Note: the PDK is modified. The flow below ran on ASAP7 with modified .lib files, in which the cells' delays, pin capacitances and power were randomly rescaled. The results are therefore not those of the original ASAP7. The other PDK files (.lef, .gds, wire RC) are unchanged.

## config.mk

```make
export PLATFORM = asap7
export DESIGN_NAME = vip_frame_scheduler
export DESIGN_NICKNAME = d
export VERILOG_FILES = /design/src/rtl/vip_frame_scheduler.sv
export SDC_FILE = /design/constraint.sdc
export NUM_CORES = 1
export LEC_CHECK = 0
export BUFFER_PORTS_ARGS = -buffer_cell BUFx2_ASAP7_75t_R
export CAP_MARGIN = 20
export CORE_ASPECT_RATIO = 1.2
export CORE_MARGIN = 2.5
export CORE_UTILIZATION = 62
export CORNER = TC
export DETAILED_ROUTE_END_ITERATION = 6
export PLACE_DENSITY = 0.93
export SLEW_MARGIN = 0
export SYNTH_ARGS = -nofsm -noshare
export SYNTH_HDL_FRONTEND = slang
export SYNTH_SLANG_ARGS = --single-unit
export TC_NLDM_LIB_FILES = /design/modified/asap7sc7p5t_AO_RVT_TT_nldm_211120.lib /design/modified/asap7sc7p5t_INVBUF_RVT_TT_nldm_220122.lib /design/modified/asap7sc7p5t_OA_RVT_TT_nldm_211120.lib /design/modified/asap7sc7p5t_SIMPLE_RVT_TT_nldm_211120.lib /design/modified/asap7sc7p5t_SEQ_RVT_TT_nldm_220123.lib
```

## constraint.sdc

```tcl
# times in ps, capacitances in fF
create_clock -name clk -period 780 [get_ports clk]
set_input_delay 195 -clock clk [delete_from_list [all_inputs] [get_ports clk]]
set_output_delay 195 -clock clk [all_outputs]
set_load 5 [all_outputs]
```

## src/rtl/vip_frame_scheduler.sv

```systemverilog
// Frame-level gate in front of the gray mean-filter: forwards only whole frames
// after a host start, counts them, and checks each forwarded frame's geometry.
module vip_frame_scheduler #(
   parameter logic [9:0] IMG_HDISP = 10'd640,
   parameter logic [9:0] IMG_VDISP = 10'd480
) (
   input  logic       clk,
   input  logic       rst,
   input  logic       cfg_start,
   input  logic       cfg_stop,
   input  logic [7:0] cfg_frames,
   input  logic       per_frame_vsync,
   input  logic       per_frame_href,
   input  logic       per_frame_clken,
   input  logic [7:0] per_img_G,
   output logic       proc_frame_vsync,
   output logic       proc_frame_href,
   output logic       proc_frame_clken,
   output logic [7:0] proc_img_G,
   output logic       busy,
   output logic       frame_done,
   output logic       frame_err,
   output logic [7:0] frame_cnt
);

   typedef enum logic [1:0] {S_IDLE, S_ARM, S_RUN, S_CHECK} state_t;

   state_t      state_q, state_d;
   logic        vs_q, hr_q;
   logic        pvs_q, pvs_d, phr_q, phr_d, pck_q, pck_d;
   logic [7:0]  pg_q, pg_d;
   logic        done_q, done_d, err_q, err_d;
   logic [7:0]  frame_cnt_q, frame_cnt_d, frames_left_q, frames_left_d;
   logic        stop_pend_q, stop_pend_d;
   logic [9:0]  pix_cnt_q, pix_cnt_d, line_cnt_q, line_cnt_d;
   logic        line_err_q, line_err_d, trunc_q, trunc_d;
   logic        rise, fall, gate;

   assign rise = per_frame_vsync & ~vs_q;
   assign fall = ~per_frame_vsync & vs_q;

   always_comb begin
      state_d       = state_q;
      frame_cnt_d   = frame_cnt_q;
      frames_left_d = frames_left_q;
      stop_pend_d   = stop_pend_q;
      pix_cnt_d     = pix_cnt_q;
      line_cnt_d    = line_cnt_q;
      line_err_d    = line_err_q;
      trunc_d       = trunc_q;
      done_d        = 1'b0;
      err_d         = 1'b0;
      gate          = 1'b0;
      case (state_q)
         S_IDLE: begin
            if (cfg_start && !cfg_stop) begin
               state_d       = S_ARM;
               frames_left_d = cfg_frames;
               frame_cnt_d   = '0;
               stop_pend_d   = 1'b0;
            end
         end
         S_ARM: begin
            if (cfg_stop) begin
               state_d = S_IDLE;
            end else if (rise) begin
               state_d    = S_RUN;
               gate       = 1'b1;
               pix_cnt_d  = '0;
               line_cnt_d = '0;
               line_err_d = 1'b0;
            end
         end
         S_RUN: begin
            gate = 1'b1;
            if (cfg_stop) stop_pend_d = 1'b1;
            if (hr_q && !per_frame_href) begin
               line_err_d = line_err_q | (pix_cnt_q != IMG_HDISP);
               if (line_cnt_q != '1) line_cnt_d = line_cnt_q + 10'd1;
               pix_cnt_d = '0;
            end else if (per_frame_href && per_frame_clken && pix_cnt_q != '1) begin
               pix_cnt_d = pix_cnt_q + 10'd1;
            end
            // a line still open when vsync drops is a truncated line
            if (fall) begin
               state_d = S_CHECK;
               trunc_d = hr_q;
            end
         end
         S_CHECK: begin
            done_d      = 1'b1;
            err_d       = line_err_q | (line_cnt_q != IMG_VDISP) | trunc_q;
            frame_cnt_d = frame_cnt_q + 8'd1;
            if (stop_pend_q || cfg_stop || frames_left_q == 8'd1) begin
               state_d = S_IDLE;
            end else begin
               state_d = S_ARM;
               if (frames_left_q != '0) frames_left_d = frames_left_q - 8'd1;
            end
         end
         default: state_d = S_IDLE;
      endcase
      pvs_d = gate & per_frame_vsync;
      phr_d = gate & per_frame_href;
      pck_d = gate & per_frame_clken;
      pg_d  = gate ? per_img_G : '0;
   end

   always_ff @(posedge clk) begin
      if (rst) begin
         state_q       <= S_IDLE;
         vs_q          <= 1'b1;
         hr_q          <= 1'b0;
         pvs_q         <= 1'b0;
         phr_q         <= 1'b0;
         pck_q         <= 1'b0;
         pg_q          <= '0;
         done_q        <= 1'b0;
         err_q         <= 1'b0;
         frame_cnt_q   <= '0;
         frames_left_q <= '0;
         stop_pend_q   <= 1'b0;
         pix_cnt_q     <= '0;
         line_cnt_q    <= '0;
         line_err_q    <= 1'b0;
         trunc_q       <= 1'b0;
      end else begin
         state_q       <= state_d;
         vs_q          <= per_frame_vsync;
         hr_q          <= per_frame_href;
         pvs_q         <= pvs_d;
         phr_q         <= phr_d;
         pck_q         <= pck_d;
         pg_q          <= pg_d;
         done_q        <= done_d;
         err_q         <= err_d;
         frame_cnt_q   <= frame_cnt_d;
         frames_left_q <= frames_left_d;
         stop_pend_q   <= stop_pend_d;
         pix_cnt_q     <= pix_cnt_d;
         line_cnt_q    <= line_cnt_d;
         line_err_q    <= line_err_d;
         trunc_q       <= trunc_d;
      end
   end

   assign proc_frame_vsync = pvs_q;
   assign proc_frame_href  = phr_q;
   assign proc_frame_clken = pck_q;
   assign proc_img_G       = pg_q;
   assign busy             = (state_q != S_IDLE);
   assign frame_done       = done_q;
   assign frame_err        = err_q;
   assign frame_cnt        = frame_cnt_q;

endmodule
```

## asap7_excerpts/config.mk

```make
# Some lines of asap7/config.mk
# The design's config.mk overrides what is set with ?=.
export DONT_USE_CELLS          = *x1p*_ASAP7* *xp*_ASAP7*
export DONT_USE_CELLS          += SDF* ICG*
export MIN_ROUTING_LAYER       ?= M2
export MIN_CLK_ROUTING_LAYER   ?= M4
export MAX_ROUTING_LAYER       ?= M7
```

## asap7_excerpts/tech.lef

```lef
# Some lines of asap7/lef/asap7_tech_1x_201209.lef
LAYER M2
  TYPE ROUTING ;
  DIRECTION HORIZONTAL ;
  WIDTH 0.018 ;
  PITCH 0.045 0.036 ;
END M2
LAYER M3
  TYPE ROUTING ;
  DIRECTION VERTICAL ;
  PITCH 0.036 ;
  WIDTH 0.018 ;
END M3
LAYER M4
  TYPE ROUTING ;
  DIRECTION HORIZONTAL ;
  PITCH 0.048 ;
  WIDTH 0.024 ;
END M4
LAYER M5
  TYPE ROUTING ;
  DIRECTION VERTICAL ;
  PITCH 0.048 ;
  WIDTH 0.024 ;
END M5
LAYER M6
  TYPE ROUTING ;
  DIRECTION HORIZONTAL ;
  PITCH 0.064 ;
  WIDTH 0.032 ;
END M6
LAYER M7
  TYPE ROUTING ;
  DIRECTION VERTICAL ;
  PITCH 0.064 ;
  WIDTH 0.032 ;
  TYPE ROUTING ;
  DIRECTION VERTICAL ;
END M7
# Some lines of asap7/lef/asap7sc7p5t_28_R_1x_220121a.lef
SITE asap7sc7p5t
  CLASS CORE ;
  SIZE 0.054 BY 0.270 ;
END asap7sc7p5t
```

## asap7_excerpts/setRC.tcl

```tcl
# Some lines of asap7/setRC.tcl
# Resistance in kohm and capacitance in fF, per um of wire. Final timing uses extracted values instead.
set_layer_rc -layer M2 -resistance 4.62311E-02 -capacitance 1.84542E-01
set_layer_rc -layer M3 -resistance 3.63251E-02 -capacitance 1.53955E-01
set_layer_rc -layer M4 -resistance 2.03083E-02 -capacitance 1.89434E-01
set_layer_rc -layer M5 -resistance 1.93005E-02 -capacitance 1.71593E-01
set_layer_rc -layer M6 -resistance 1.18619E-02 -capacitance 1.76146E-01
set_layer_rc -layer M7 -resistance 1.25311E-02 -capacitance 1.47030E-01
set_wire_rc -signal -resistance 3.23151E-02 -capacitance 1.73323E-01
set_wire_rc -clock -resistance 5.13971E-02 -capacitance 1.44549E-01
```

## asap7_excerpts/modified/cells.lib

```liberty
/* Modified .lib (not the original ASAP7 values) */
/* Excerpt of the modified library that the flow read. Cells: for some kinds of gate, the type with
   the most instances after synthesis of run 1. Some cells of the worst setup path after synthesis
   of run 1 are included. Some of that path's arcs have their delay table, with only the index
   points near the path's slews and loads. Of an arc's conditions, only those that set its delay on
   the path are kept. Further tables are examples, with their first few index points only. Units and
   nominal conditions, the same in each file, are given once. Everything else is left out. */
/* /design/modified/asap7sc7p5t_AO_RVT_TT_nldm_211120.lib (modified) */
library (asap7sc7p5t_AO_RVT_TT_nldm_211120) {
  delay_model : table_lookup;
  capacitive_load_unit (1,ff);
  leakage_power_unit : "1pW";
  time_unit : "1ps";
  voltage_unit : "1V";
  nom_voltage : 0.7;
  lu_table_template (delay_template_7x7_x1) {
    variable_1 : input_net_transition;
    variable_2 : total_output_net_capacitance;
  }
  power_lut_template (power_template_7x7_x1) {
    variable_1 : input_transition_time;
    variable_2 : total_output_net_capacitance;
  }
  cell (AO21x1_ASAP7_75t_R) {
    area : 0.08748;
    leakage_power () {
      value : 75.2265;
    }
    pin (Y) {
      direction : output;
      function : "(A1 * A2) + (B)";
      internal_power () {
        related_pin : "B";
        when : "(!A1 * !A2)";
        rise_power (power_template_7x7_x1) {
          index_1 ("5, 10");
          index_2 ("0.72, 1.44, 2.88");
          values ( \
            "0.183951, 0.191329, 0.19737", \
            "0.17638, 0.183341, 0.189604" \
          );
        }
      }
    }
    pin (A1) {
      direction : input;
      capacitance : 0.45594;
      rise_capacitance : 0.45594;
      fall_capacitance : 0.448933;
    }
    pin (A2) {
      direction : input;
      capacitance : 0.467416;
      rise_capacitance : 0.467416;
      fall_capacitance : 0.46708;
    }
    pin (B) {
      direction : input;
      capacitance : 0.468004;
      rise_capacitance : 0.462898;
      fall_capacitance : 0.468004;
    }
  }
  cell (AO22x1_ASAP7_75t_R) {
    area : 0.13122;
    pin (Y) {
      direction : output;
      function : "(A1 * A2) + (B1 * B2)";
      timing () {
        related_pin : "B2";
        timing_sense : positive_unate;
        timing_type : combinational;
        when : "(!A1 * A2 * B1)";
        cell_rise (delay_template_7x7_x1) {
          index_1 ("20, 40, 80");
          index_2 ("0.72, 1.44");
          values ( \
            "23.3543, 26.6905", \
            "28.1211, 31.5452", \
            "34.5317, 38.0504" \
          );
        }
      }
    }
    pin (A1) {
      direction : input;
      capacitance : 0.306095;
      rise_capacitance : 0.306095;
      fall_capacitance : 0.305644;
    }
    pin (A2) {
      direction : input;
      capacitance : 0.335032;
      rise_capacitance : 0.331492;
      fall_capacitance : 0.335032;
    }
    pin (B1) {
      direction : input;
      capacitance : 0.325484;
      rise_capacitance : 0.325484;
      fall_capacitance : 0.321103;
    }
    pin (B2) {
      direction : input;
      capacitance : 0.347222;
      rise_capacitance : 0.347222;
      fall_capacitance : 0.347056;
    }
  }
}
/* /design/modified/asap7sc7p5t_INVBUF_RVT_TT_nldm_220122.lib (modified) */
library (asap7sc7p5t_INVBUF_RVT_TT_nldm_211120) {
  lu_table_template (delay_template_7x7_x1) {
    variable_1 : input_net_transition;
    variable_2 : total_output_net_capacitance;
  }
  cell (BUFx2_ASAP7_75t_R) {
    area : 0.0729;
    leakage_power () {
      value : 94.1339;
    }
    pin (Y) {
      direction : output;
      function : "A";
    }
    pin (A) {
      direction : input;
      capacitance : 0.560993;
      rise_capacitance : 0.560993;
      fall_capacitance : 0.560941;
    }
  }
  cell (BUFx4f_ASAP7_75t_R) {
    area : 0.11664;
    pin (Y) {
      direction : output;
      function : "A";
      timing () {
        related_pin : "A";
        timing_sense : positive_unate;
        timing_type : combinational;
        cell_rise (delay_template_7x7_x1) {
          index_1 ("10, 20");
          index_2 ("2.88, 5.76, 11.52");
          values ( \
            "20.8617, 24.6867, 31.6427", \
            "24.6636, 28.4423, 35.3566" \
          );
        }
      }
    }
    pin (A) {
      direction : input;
      capacitance : 1.0544;
      rise_capacitance : 1.0544;
      fall_capacitance : 1.05394;
    }
  }
  cell (INVx1_ASAP7_75t_R) {
    area : 0.04374;
    leakage_power () {
      value : 43.485;
    }
    pin (Y) {
      direction : output;
      function : "!A";
      timing () {
        related_pin : "A";
        timing_sense : negative_unate;
        timing_type : combinational;
        cell_rise (delay_template_7x7_x1) {
          index_1 ("5, 10");
          index_2 ("0.72, 1.44");
          values ( \
            "11.0514, 15.746", \
            "13.919, 18.5854" \
          );
        }
      }
    }
    pin (A) {
      direction : input;
      capacitance : 0.533138;
      rise_capacitance : 0.533138;
      fall_capacitance : 0.532896;
    }
  }
}
/* /design/modified/asap7sc7p5t_OA_RVT_TT_nldm_211120.lib (modified) */
library (asap7sc7p5t_OA_RVT_TT_nldm_211120) {
  lu_table_template (delay_template_7x7_x1) {
    variable_1 : input_net_transition;
    variable_2 : total_output_net_capacitance;
  }
  cell (OA21x2_ASAP7_75t_R) {
    area : 0.10206;
    leakage_power () {
      value : 120.919;
    }
    pin (Y) {
      direction : output;
      function : "(A1 * B) + (A2 * B)";
      timing () {
        related_pin : "A1";
        timing_sense : positive_unate;
        timing_type : combinational;
        cell_rise (delay_template_7x7_x1) {
          index_1 ("5, 10, 20");
          index_2 ("1.44, 2.88, 5.76");
          values ( \
            "31.1317, 36.5748, 46.0222", \
            "33.3764, 38.8158, 48.2516", \
            "38.2621, 43.619, 53.0713" \
          );
        }
      }
    }
    pin (A1) {
      direction : input;
      capacitance : 0.388279;
      rise_capacitance : 0.383001;
      fall_capacitance : 0.388279;
    }
    pin (A2) {
      direction : input;
      capacitance : 0.409424;
      rise_capacitance : 0.408747;
      fall_capacitance : 0.409424;
    }
    pin (B) {
      direction : input;
      capacitance : 0.400858;
      rise_capacitance : 0.400858;
      fall_capacitance : 0.395578;
    }
  }
}
/* /design/modified/asap7sc7p5t_SIMPLE_RVT_TT_nldm_211120.lib (modified) */
library (asap7sc7p5t_SIMPLE_RVT_TT_nldm_211120) {
  lu_table_template (delay_template_7x7_x1) {
    variable_1 : input_net_transition;
    variable_2 : total_output_net_capacitance;
  }
  power_lut_template (power_template_7x7_x1) {
    variable_1 : input_transition_time;
    variable_2 : total_output_net_capacitance;
  }
  cell (AND3x1_ASAP7_75t_R) {
    area : 0.08748;
    leakage_power () {
      value : 51.3876;
    }
    pin (Y) {
      direction : output;
      function : "(A * B * C)";
      timing () {
        related_pin : "C";
        timing_sense : positive_unate;
        timing_type : combinational;
        cell_rise (delay_template_7x7_x1) {
          index_1 ("5, 10, 20");
          index_2 ("1.44, 2.88, 5.76");
          values ( \
            "45.174, 55.9776, 75.6911", \
            "46.8046, 57.5946, 77.3245", \
            "49.7131, 60.477, 80.1964" \
          );
        }
      }
      internal_power () {
        related_pin : "C";
        rise_power (power_template_7x7_x1) {
          index_1 ("5, 10, 20");
          index_2 ("0.72, 1.44, 2.88");
          values ( \
            "0.107688, 0.112385, 0.117434", \
            "0.104147, 0.108629, 0.113708", \
            "0.0989259, 0.102993, 0.105516" \
          );
        }
      }
    }
    pin (A) {
      direction : input;
      capacitance : 0.548472;
      rise_capacitance : 0.547865;
      fall_capacitance : 0.548472;
    }
    pin (B) {
      direction : input;
      capacitance : 0.514304;
      rise_capacitance : 0.514304;
      fall_capacitance : 0.503224;
    }
    pin (C) {
      direction : input;
      capacitance : 0.51363;
      rise_capacitance : 0.51363;
      fall_capacitance : 0.501528;
    }
  }
  cell (AND3x2_ASAP7_75t_R) {
    area : 0.10206;
    pin (Y) {
      direction : output;
      function : "(A * B * C)";
      timing () {
        related_pin : "C";
        timing_sense : positive_unate;
        timing_type : combinational;
        cell_rise (delay_template_7x7_x1) {
          index_1 ("20, 40");
          index_2 ("1.44, 2.88, 5.76");
          values ( \
            "52.1511, 59.202, 70.9453", \
            "57.4615, 64.5928, 76.3566" \
          );
        }
      }
    }
    pin (A) {
      direction : input;
      capacitance : 0.549126;
      rise_capacitance : 0.547924;
      fall_capacitance : 0.549126;
    }
    pin (B) {
      direction : input;
      capacitance : 0.512249;
      rise_capacitance : 0.512249;
      fall_capacitance : 0.501613;
    }
    pin (C) {
      direction : input;
      capacitance : 0.543226;
      rise_capacitance : 0.543226;
      fall_capacitance : 0.531835;
    }
  }
  cell (AND5x1_ASAP7_75t_R) {
    area : 0.11664;
    pin (Y) {
      direction : output;
      function : "(A * B * C * D * E)";
      timing () {
        related_pin : "D";
        timing_sense : positive_unate;
        timing_type : combinational;
        cell_rise (delay_template_7x7_x1) {
          index_1 ("40, 80");
          index_2 ("5.76, 11.52");
          values ( \
            "110.42, 149.729", \
            "118.717, 158.265" \
          );
        }
      }
    }
    pin (A) {
      direction : input;
      capacitance : 0.479372;
      rise_capacitance : 0.477595;
      fall_capacitance : 0.479372;
    }
    pin (B) {
      direction : input;
      capacitance : 0.434926;
      rise_capacitance : 0.434926;
      fall_capacitance : 0.424991;
    }
    pin (C) {
      direction : input;
      capacitance : 0.434063;
      rise_capacitance : 0.434063;
      fall_capacitance : 0.423044;
    }
    pin (D) {
      direction : input;
      capacitance : 0.435401;
      rise_capacitance : 0.435401;
      fall_capacitance : 0.423398;
    }
    pin (E) {
      direction : input;
      capacitance : 0.469672;
      rise_capacitance : 0.469672;
      fall_capacitance : 0.456737;
    }
  }
  cell (NAND2x1_ASAP7_75t_R) {
    area : 0.08748;
    leakage_power () {
      value : 48.3548;
    }
    pin (Y) {
      direction : output;
      function : "(!A) + (!B)";
      timing () {
        related_pin : "A";
        timing_sense : negative_unate;
        timing_type : combinational;
        cell_rise (delay_template_7x7_x1) {
          index_1 ("5, 10");
          index_2 ("0.72, 1.44, 2.88");
          values ( \
            "16.0845, 20.679, 29.6403", \
            "18.7434, 23.4887, 32.4201" \
          );
        }
      }
    }
    pin (A) {
      direction : input;
      capacitance : 0.940674;
      rise_capacitance : 0.940674;
      fall_capacitance : 0.906272;
    }
    pin (B) {
      direction : input;
      capacitance : 0.940814;
      rise_capacitance : 0.939401;
      fall_capacitance : 0.940814;
    }
  }
  cell (NOR2x1_ASAP7_75t_R) {
    area : 0.08748;
    leakage_power () {
      value : 59.0852;
    }
    pin (Y) {
      direction : output;
      function : "(!A * !B)";
      timing () {
        related_pin : "A";
        timing_sense : negative_unate;
        timing_type : combinational;
        cell_rise (delay_template_7x7_x1) {
          index_1 ("5, 10");
          index_2 ("0.72, 1.44, 2.88");
          values ( \
            "13.4844, 17.5607, 25.5911", \
            "15.669, 19.7775, 27.8496" \
          );
        }
      }
    }
    pin (A) {
      direction : input;
      capacitance : 0.821115;
      rise_capacitance : 0.790269;
      fall_capacitance : 0.821115;
    }
    pin (B) {
      direction : input;
      capacitance : 0.834088;
      rise_capacitance : 0.834088;
      fall_capacitance : 0.832062;
    }
  }
  cell (OR3x1_ASAP7_75t_R) {
    area : 0.08748;
    leakage_power () {
      value : 87.92;
    }
    pin (Y) {
      direction : output;
      function : "(A) + (B) + (C)";
      timing () {
        related_pin : "C";
        timing_sense : positive_unate;
        timing_type : combinational;
        cell_rise (delay_template_7x7_x1) {
          index_1 ("20, 40");
          index_2 ("0.72, 1.44, 2.88");
          values ( \
            "22.9838, 26.705, 33.753", \
            "28.374, 32.1444, 39.2443" \
          );
        }
      }
    }
    pin (A) {
      direction : input;
      capacitance : 0.490952;
      rise_capacitance : 0.490952;
      fall_capacitance : 0.489212;
    }
    pin (B) {
      direction : input;
      capacitance : 0.459041;
      rise_capacitance : 0.449647;
      fall_capacitance : 0.459041;
    }
    pin (C) {
      direction : input;
      capacitance : 0.459279;
      rise_capacitance : 0.449008;
      fall_capacitance : 0.459279;
    }
  }
  cell (XNOR2x2_ASAP7_75t_R) {
    area : 0.16038;
    leakage_power () {
      value : 127.73;
    }
    pin (Y) {
      direction : output;
      function : "(A * B) + (!A * !B)";
      timing () {
        related_pin : "A";
        timing_sense : positive_unate;
        timing_type : combinational;
        when : "B";
        cell_rise (delay_template_7x7_x1) {
          index_1 ("5, 10");
          index_2 ("1.44, 2.88");
          values ( \
            "25.2488, 29.5099", \
            "26.5801, 30.8406" \
          );
        }
      }
    }
    pin (A) {
      direction : input;
      capacitance : 0.992108;
      rise_capacitance : 0.987761;
      fall_capacitance : 0.992108;
    }
    pin (B) {
      direction : input;
      capacitance : 0.959155;
      rise_capacitance : 0.959155;
      fall_capacitance : 0.852485;
    }
  }
}
/* /design/modified/asap7sc7p5t_SEQ_RVT_TT_nldm_220123.lib (modified) */
library (asap7sc7p5t_SEQ_RVT_TT_nldm_220123) {
  lu_table_template (delay_template_7x7) {
    variable_1 : input_net_transition;
    variable_2 : total_output_net_capacitance;
  }
  power_lut_template (passive_power_template_7x1) {
    variable_1 : input_transition_time;
  }
  cell (DFFHQNx1_ASAP7_75t_R) {
    area : 0.2916;
    leakage_power () {
      value : 121.761;
    }
    pin (QN) {
      direction : output;
      function : "IQN";
      timing () {
        related_pin : "CLK";
        timing_sense : non_unate;
        timing_type : rising_edge;
        cell_rise (delay_template_7x7) {
          index_1 ("5, 10, 20");
          index_2 ("0.72, 1.44");
          values ( \
            "46.4167, 51.2409", \
            "48.1252, 52.9548", \
            "51.3509, 56.1819" \
          );
        }
      }
    }
    pin (CLK) {
      direction : input;
      capacitance : 0.32282;
      rise_capacitance : 0.322638;
      fall_capacitance : 0.32282;
      internal_power () {
        when : "(!D * !QN)";
        fall_power (passive_power_template_7x1) {
          index_1 ("5, 10");
          values ( \
            "0.872232, 0.867016" \
          );
        }
      }
    }
    pin (D) {
      direction : input;
      capacitance : 0.379999;
      rise_capacitance : 0.379999;
      fall_capacitance : 0.37788;
    }
    ff (IQN,IQNN) {
      clocked_on : "CLK";
      next_state : "!D";
    }
  }
}
```

# results with the modified .lib
# Use of the excerpt's cells after synthesis of run 1
# synth_cells_by_type
cell_type	count	area_um2
DFFHQNx1	56	16.330
INVx1	46	2.012
AO21x1	34	2.974
AND3x1	25	2.187
BUFx2	19	1.385
OR3x1	16	1.400
NAND2x1	15	1.312
NOR2x1	10	0.875
AND5x1	9	1.050
OA21x2	9	0.919
XNOR2x2	3	0.481
AO22x1	2	0.262
BUFx4f	2	0.233
AND3x2	2	0.204
types not in the excerpt (19)	90	10.177
all cells	338	41.801

# Slew, load and delay along the worst setup path after synthesis of run 1
# No wires, ideal clock.
# synth_path_start
path_kind	input -> register
port_arrival_ps	195.0
# synth_arcs
cell_type	arc	edges	input_transition_ps	fanout	output_load_fF	arc_delay_ps	out_arrival_ps
AND3x1	C->Y	rise->rise	0.0	3	1.60	44.8	239.8
AO22x1	B2->Y	rise->rise	34.2	1	1.05	28.3	268.1
BUFx4f	A->Y	rise->rise	15.4	9	8.17	29.6	297.7
AND3x2	C->Y	rise->rise	25.2	8	3.64	63.7	361.4
AND5x1	D->Y	rise->rise	40.3	1	0.45	74.2	435.6
OR3x1	C->Y	rise->rise	24.5	1	0.38	22.4	458.1
# synth_path_end
arrival_ps	458.1
required_ps	762.2
setup_slack_ps	304.1

# results with the modified .lib
==> results of run 1 <==
[layout make-up]
type                    count  share of cell area (%)
flip-flops and latches     56                    35.8
multi-input cells         212                    47.1
repair buffers             45                    7.23
clock buffers               5                   0.799
clock inverters             3                   0.607
well taps                  64                    4.09
inverters                  46                    4.41
[critical path, cell delays in order]
cell	delay (ps)
BUFx2	22
AND3x1	52
AO22x1	81
AND3x2	88
AND5x1	78
OR3x1	24
[how the worst min path moves through the flow]
| stage | start | end | slack, ps | cells after the start |
|---|---|---|---|---|
| 5_1_grt | line_cnt_q[8] | line_cnt_q[8] | 57 | 1 |
| 4_1_cts | line_cnt_q[8] | line_cnt_q[8] | 54 | 1 |
| 6_report | line_cnt_q[8] | line_cnt_q[8] | 54 | 1 |
| 3_3_place_gp | line_cnt_q[8] | line_cnt_q[8] | 53 | 1 |
| 3_5_place_dp | line_cnt_q[8] | line_cnt_q[8] | 55 | 1 |
| 2_1_floorplan | line_cnt_q[8] | line_cnt_q[8] | 50 | 1 |
[placed cells by master (no fill, tap or decap), types with 12 or more instances in the layout]
cell / count
NAND2x1: 15
AND2x2: 16
AOI21x1: 12
BUFx2: 49
DFFHQNx1: 56
AO21x1: 34
INVx1: 46
OR3x1: 16
AND3x1: 25
[metrics by stage]
step	cells	setup WS, ps	total power [W]	hold slack, ps
3_3_place_gp	423	224	0.000153	52.9
3_5_place_dp	423	220	0.000153	54.6
6_report	431	292	0.000182	53.5
5_1_grt	431	287	0.000185	57.3
4_1_cts	431	296	0.000182	54.3
2_1_floorplan	338	304	0.000150	50.4
[power by group through the flow]
| stage | clock [W] | combinational [W] | sequential (W) |
|---|---|---|---|
| 6_report | 0.0000346 | 0.0000161 | 0.000131 |
| 3_5_place_dp | 0 | 0.0000160 | 0.000137 |
| 5_1_grt | 0.0000371 | 0.0000167 | 0.000131 |
| 4_1_cts | 0.0000348 | 0.0000161 | 0.000131 |
| 3_3_place_gp | 0 | 0.0000159 | 0.000137 |
| 2_1_floorplan | 0 | 0.0000136 | 0.000137 |
[sequential cells by signal, summed over array words and instances, names as in the netlist]
register / cells
pix_cnt_q: 10
proc_img_G: 8
line_err_q: 1
hr_q: 1
state_q: 2
stop_pend_q: 1
trunc_q: 1
vs_q: 1
proc_frame_clken: 1
frames_left_q: 8
proc_frame_href: 1
proc_frame_vsync: 1
line_cnt_q: 10
frame_cnt: 8
frame_done: 1
frame_err: 1
[routing by layer]
layer	global-route usage, %	vias up	wire (µm)
M1	-	1224	-
M2	10.8	1608	273
M3	11.7	174	405
M4	1.72	47	68
M5	2.31	0	51
M6	0	0	0
M7	0	-	0
[kinds of logic after synthesis]
family / Yosys count / synth area share [%]
simple gates: 130 / 30.3
flops: 56 / 39.1
buf+inv: 70 / 9.59
compound gates: 79 / 19.8
xor+xnor: 3 / 1.15
==> results.md, run 1 <==
- Hold Fails Final Rpt: 0
- Post-route cell area: 45.6 µm²
- TritonCTS buffer count: 5
- Hold_buf cts: 0
- Worst Skew: 6.19 ps
- Final WL: 799 µm
- Status: complete, no violations
- Slew @ Worst Pin: around 150 ps
- Distinct cells, synth: 33
- First-pass GRT wire length: 1270 µm
- Placed Area: 45.0 µm²
- Max-slew headroom: 54.2%
- CP endpoint: pix_cnt_q[2]
- Combinational share of power: under 10%
- Req. time, crit path: 835 ps
- Via count: ~3.1k
- Async set-or-reset flop fraction in the synthesized netlist: 0%
- DRC errors left: 0
- Hold/Removal Path Class: reg -> reg
- WL per Instance: 1.85 µm
- # clock sinks: 56
- Max clock buf depth: 2
- Vias in the first global route: 2811
- Setup TNS: 0 ps
- F_max: a little over 2 GHz
- Max-slew violations: 0
- Most frequent cell after synthesis: DFFHQNx1
- Final GP Congestion: about 0.54
- Worst setup EP type: flip-flop
- Clk network pwr share: 19.0%
- Final design utilization: 70.8%
- Largest net degree at the start of global routing: 30
- H-tree Lvls: 2
- R2R Setup Slk: 317 ps
- Worst-path clk slew: 47 ps
- Mean Syn Cell Area: approximately 0.12 µm²
- Fillers: 360
- Site Rows: 32
- Multi-input logic area: 21.5 µm²
- Switch share: between 10% and 20%
- Setup Fix Bufs, Post-CTS: 0
- RSZ-0062 raised after global routing: false
- Die height: between 10 and 15 µm
- Inserted Diodes: 0
- Die X-Extent: 12.5 µm
- Minimum clock period: 488 ps
- Worst-Skew Late Latency: 67 ps
- HPWL after DPL: 609 µm
- Antenna viol nets, final: 0
- Total GRT Usage: 5.48%
- Placeable Area: 64.4 µm²
- Area grow syn2layout: 9.10%
- I/O Pins: 45
- Initial Utilization: 64.9%
- Syn Inst Count: 338
- Ys Warns: 1
- Worst r2r dst: pix_cnt_q[2]
- Total die area: 175 µm²
- Port Buffer Count: 44
- Commonest cells post-synth: DFFHQNx1 (56), INVx1 (46), AO21x1 (34)
- Vias per cell: 7.08
- Clk root buf: BUFx2
- Power Density: 3990 nW/µm²
- Layout cell share with drive strength beyond 1: ~28%
- Static Leak: 25.6 nW
- Largest area contributor in the netlist: DFFHQNx1
- Worst Path Arrival: approximately 540 ps
- Reg2Reg Launch Point: state_q[0]
- Critical path fanouts, max: 18
- Initial DRC Count: around 110
- Max-cap violations: 0
- Power Internal: between 0.00015 and 0.0002 W
- Drt first pass iters: 4
- Net Switching: 0.0000309 W
- Critical Path Start: per_frame_vsync
- Area contributors post-synth: DFFHQNx1 (39%), AO21x1 (7.1%), AND3x1 (5.2%), INVx1 (4.8%), AND2x2 (3.3%)
- Critical setup path kind: in -> reg
- GRT overflow: 0
- Final setup vio count: 0
- Post-layout nets: 389
- Synth top area share: 39.1%
- Seq pwr share: 72.1%
- Post-synthesis sequential area ratio: 39.1%
- Post-cts sizing count: 0
- Final worst-path cycle share: 62.5%
- Synth Flop Type: DFFHQNx1
- Seq cells post-synth: 56
- Maximum vdd drop: 1.01 mV
- CTS tree: built
- FF+latch area: 16.3 µm²
- Syn Nets: 361
- Startpoint class of the critical path: input port
- Netlist Area Pre-Place: 41.8 µm²
- R2R cell count: 5
Power figures use the tool's default switching activity.
==> run 2, diff against run 1 <==
- CORE_UTILIZATION: 62 -> 58
- PLACE_DENSITY: 0.93 -> 0.89
- clock period: 780 -> 480 ps (I/O delays scaled with it)
# results with the modified .lib
==> run 2 against run 1 <==
Compared with the run above:
- global-route usage fell by 0.20 points
- count of clock-buffer cells in the layout rose by 1
- clock skew rose by 1.7 ps
- final cell count rose by 1.4%
- clock power rose by 68%
- via count barely moved
- highest routed layer unchanged
==> results.md, run 2 (synthesized netlist as in run 1, its figures left out) <==
- Status: complete, no violations
- Clk root buf: BUFx2
- Max-slew headroom: a little over 60%
- Vias per cell: about 7
- Commonest non-fill, non-tap cells in the layout: DFFHQNx1 (56), BUFx2 (49), INVx1 (47)
- Placeable Area: 68.3 µm²
- Port Buffer Count: 44
- HPWL after DPL: 609 µm
- Max clock buf depth: 2
- TritonCTS buffer count: 5
- Die height: 14.3 µm
- Final GP Congestion: 0.540
- Antenna viol nets, final: 0
- Most common cell after layout, fill and taps aside: DFFHQNx1
- Worst setup EP type: flip-flop
- Post-layout nets: 393
- Final worst-path cycle share: 87.6%
- First-pass GRT wire length: 1320 µm
- Final design utilization: 67.4%
- Hold/Removal Path Class: reg -> reg
- Critical path fanouts, max: 10
- F_max: 2.38 GHz
- Initial Utilization: 61.2%
- Worst-path clk slew: 47 ps
- Static Leak: 26.0 nW
- I/O Pins: between 40 and 50
- H-tree Lvls: 2
- Inserted Diodes: 0
- Worst-Skew Late Latency: around 66 ps
- Initial DRC Count: 71
- WL per Instance: 1.83 µm
- Worst Path Arrival: 474 ps
- Minimum clock period: 420 ps
- Die X-Extent: 12.7 µm
- Wire length on M3: about 410 µm
- Max-slew violations: 0
- Fillers: 361
- Final WL: 799 µm
- # clock sinks: 56
- Startpoint class of the critical path: flip-flop
- Req. time, crit path: roughly 530 ps
- GRT overflow: 0
- M2 wire length: 273 µm
- Setup Fix Bufs, Post-CTS: 0
- Vias in the first global route: roughly 2.8k
- Site Rows: 33
- Worst Skew: 7.90 ps
- Post-cts sizing count: 0
- Power Density: between 6000 and 7000 nW/µm²
- Hold_buf cts: 0
- Uppermost layer routed: M5
- Layout cell share with drive strength beyond 1: approximately 29%
- Drt first pass iters: 3
- Total die area: 182 µm²
- Largest net degree at the start of global routing: 30
- Area grow syn2layout: 10.1%
- Setup TNS: 0 ps
- DRC errors left: 0
- Hold Fails Final Rpt: 0
- Slew @ Worst Pin: 122 ps
- Max-cap violations: 0
- DR WL M4: approximately 84 µm
- CTS tree: built
- Maximum vdd drop: ~1.4 mV
- Total GRT Usage: 5.28%
- Critical setup path kind: reg -> reg
- Final setup vio count: 0
- RSZ-0062 raised after global routing: false
- Regs by FF count: line_cnt_q (10), pix_cnt_q (10)
- Via count: 3054
run 2: changes by cell type in the layout (fill, tap and decap cells not counted), sizes merged:
cell	delta
INV	-1
BUF	+5
run 2: through the flow:
| step | cell area (µm²) | instances | setup slack [ps] | hold WS [ps] | total power [W] |
|---|---|---|---|---|---|
| 6_report | 46.0 | 437 | 59.5 | 53.4 | 0.000298 |
| 5_1_grt | 46.0 | 437 | 45.3 | 58.6 | 0.000303 |
| 4_1_cts | 46.0 | 437 | 64.0 | 53.5 | 0.000298 |
| 3_5_place_dp | 45.4 | 429 | 22.1 | 53.8 | 0.000249 |
| 3_3_place_gp | 45.4 | 429 | 30.8 | 53.0 | 0.000249 |
| 2_1_floorplan | 41.8 | 338 | 79.1 | 50.4 | 0.000244 |
run 2: power breakdown:
part           switching, W  internal, W
registers        0.00000208     0.000211
clock network     0.0000336    0.0000246
logic             0.0000111    0.0000156
run 2: layout make-up:
type / count / area (µm²) / share of cell area (%)
clock buffer: 6 / 0.569 / 1.23
clock inverter: 2 / 0.102 / 0.222
inverter: 46 / 2.01 / 4.37
multi-input combinational: 212 / 21.5 / 46.6
sequential: 56 / 16.3 / 35.5
tap: 66 / 1.92 / 4.18
timing repair buffer: 49 / 3.65 / 7.92
run 2: layer usage:
metal  vias to the layer above  global-route usage, %
M1                        1232                      -
M2                        1595                   11.5
M3                         193                   11.0
M4                          34                   1.67
M5                           0                   1.34
M6                           0                      0
M7                           -                      0
run 2: final timing paths:
path | cells past startpoint | from | to | slack, ps
max | 5 | state_q[1] | pix_cnt_q[2] | 60
min | 1 | line_cnt_q[8] | line_cnt_q[8] | 53
max reg2reg | 5 | state_q[1] | pix_cnt_q[2] | 60
min reg2reg | 1 | line_cnt_q[8] | line_cnt_q[8] | 53
run 2: worst max-delay path, cell delays in order, from the launching register on:
cell	delay, ps
DFFHQNx1	87
INVx1	73
AO22x1	67
AND3x2	81
AND5x1	77
OR3x1	23
==> run 3, diff against run 2 <==
- CAP_MARGIN: 20 -> default
- CORE_ASPECT_RATIO: 1.2 -> 0.8
# results with the modified .lib
==> run 3 against run 2 <==
Compared with the run above:
- flip-flop and latch count is the same
- critical path type unchanged
- count of clock-buffer cells in the layout shrank 1
- design area shrank 0.63%
- largest cell class unchanged
- critical path depth is the same
- maximum frequency grew 2.1%
- setup slack gained 8.8 ps
==> results.md, run 3 (synthesized netlist as in run 1, its figures left out) <==
- Vias per cell: 7.11
- Initial DRC Count: around 120
- Hold Fails Final Rpt: 0
- Reg2Reg Launch Point: line_cnt_q[1]
- Clk root buf: BUFx2
- TritonCTS buffer count: 5
- Final setup vio count: 0
- Most common cell after layout, fill and taps aside: DFFHQNx1
- # clock sinks: 56
- Initial Utilization: about three fifths
- Total die area: roughly 180 µm²
- Antenna viol nets, final: 0
- Critical setup path kind: reg -> reg
- Worst-path clk slew: 48 ps
- Max-slew violations: 0
- Worst setup EP type: flip-flop
- Site Rows: 27
- Max-cap violations: 0
- RSZ-0062 raised after global routing: false
- Max clock buf depth: 2
- Die height: 12.6 µm
- Worst r2r dst: line_cnt_q[3]
- Post-layout nets: 394
- Layout cell share with drive strength beyond 1: 29.0%
- Max-slew headroom: 62.5%
- Setup Fix Bufs, Post-CTS: 0
- Power Density: 6470 nW/µm²
- Via count: a little over 3k
- Critical Path Start: line_cnt_q[1]
- CP endpoint: line_cnt_q[3]
- Largest net degree at the start of global routing: 30
- HPWL after DPL: a little over 600 µm
- Worst-Skew Late Latency: 68 ps
- F_max: approximately 2.4 GHz
- Commonest non-fill, non-tap cells in the layout: DFFHQNx1 (56), BUFx2 (49), INVx1 (46)
- Die X-Extent: roughly 14 µm
- Delay of the slowest critical-path stage: about 86 ps
- DRC errors left: 0
- Slew @ Worst Pin: 120 ps
- R2R Setup Slk: 68 ps
- Drt first pass iters: 4
- Regs by FF count: line_cnt_q (10), pix_cnt_q (10)
- CP cell instances: OR5x1 > OR5x2 > NAND3x2 > OR3x1 > AND3x2
- Port Buffer Count: 44
- First-pass GRT wire length: ~1300 µm
- Fillers: about 360
- Post-cts sizing count: 0
- Final WL: 810 µm
- I/O Pins: 45
- Static Leak: approximately 26 nW
- Startpoint class of the critical path: flip-flop
- Inserted Diodes: 0
- Worst Path Arrival: 466 ps
- Area grow syn2layout: 9.45%
- Status: complete, no violations
- WL per Instance: 1.90 µm
- Worst Path Buf+Inv: 0
- HP Start: line_cnt_q[8]
- Final worst-path cycle share: 85.8%
- Final GP Congestion: 0.557
- CP Depth: 5
- Critical path fanouts, max: 10
- H-tree Lvls: 2
- Hold/Removal Path Class: reg -> reg
- Req. time, crit path: 534 ps
- Vias in the first global route: between 2k and 3k
- R2R cell count: 5
- GRT overflow: 0
- Placeable Area: 68.9 µm²
- Crit-path slowest cell: OR5x2
- Total GRT Usage: under 10%
- Minimum clock period: 412 ps
- Final design utilization: 66.4%
- Critical path's top delay family: simple AND/OR/NAND/NOR gates
- Worst Skew: approximately 6.5 ps
- CTS tree: built
- Maximum vdd drop: 2.21 mV
- Hold_buf cts: 0
- Setup TNS: 0 ps
==> run 3: changes by cell type in the layout (fill, tap and decap cells not counted), sizes merged <==
cell  change
INV       +1
==> run 3: how the worst min path moves through the flow <==
stage,cells after the start,end,slack (ps)
2_1_floorplan,1,line_cnt_q[8],50
3_3_place_gp,1,line_cnt_q[8],53
3_5_place_dp,1,line_cnt_q[8],53
4_1_cts,1,line_cnt_q[8],53
5_1_grt,1,line_cnt_q[8],57
6_report,1,line_cnt_q[8],52
==> run 3: through the flow <==
step	total power (W)	cells	hold WS (ps)	worst slack, ps	area [µm²]
floorplan	0.000244	338	50.4	79.1	41.8
global placement	0.000249	418	52.5	34.5	45.1
detailed placement	0.000250	418	53.4	30.4	45.1
CTS	0.000297	426	52.7	72.9	45.8
global route	0.000303	426	57.0	53.8	45.8
finish	0.000296	426	51.8	68.3	45.8
==> run 3: worst reg2reg max path, stage delays in order (launching register included) <==
cell      delay (ps)
DFFHQNx1          79
OR5x1             85
OR5x2             87
NAND3x2           59
OR3x1             41
AND3x2            49
==> run 3: final cells by class <==
| class | instances | area [µm²] | share of cell area (%) |
|---|---|---|---|
| multi-input combinational | 212 | 21.5 | 46.9 |
| clock inverter | 3 | 0.277 | 0.605 |
| inverter | 46 | 2.01 | 4.40 |
| sequential | 56 | 16.3 | 35.7 |
| timing repair buffer | 50 | 3.73 | 8.16 |
| clock buffer | 5 | 0.365 | 0.797 |
| tap | 54 | 1.57 | 3.44 |
==> run 3: per-layer routing <==
| layer | track usage, % | wire, µm | up-vias |
|---|---|---|---|
| M7 | 0 | 0 | - |
| M6 | 0 | 0 | 0 |
| M5 | 1.96 | 30 | 2 |
| M4 | 2.04 | 91 | 27 |
| M3 | 9.24 | 354 | 191 |
| M2 | 12.5 | 335 | 1576 |
| M1 | - | - | 1234 |
==> run 3: report_power, final <==
group           total, W  internal (W)  switching (W)
clock          0.0000562     0.0000189      0.0000373
sequential      0.000213      0.000211     0.00000206
combinational  0.0000269     0.0000158      0.0000110
total           0.000296      0.000246      0.0000504
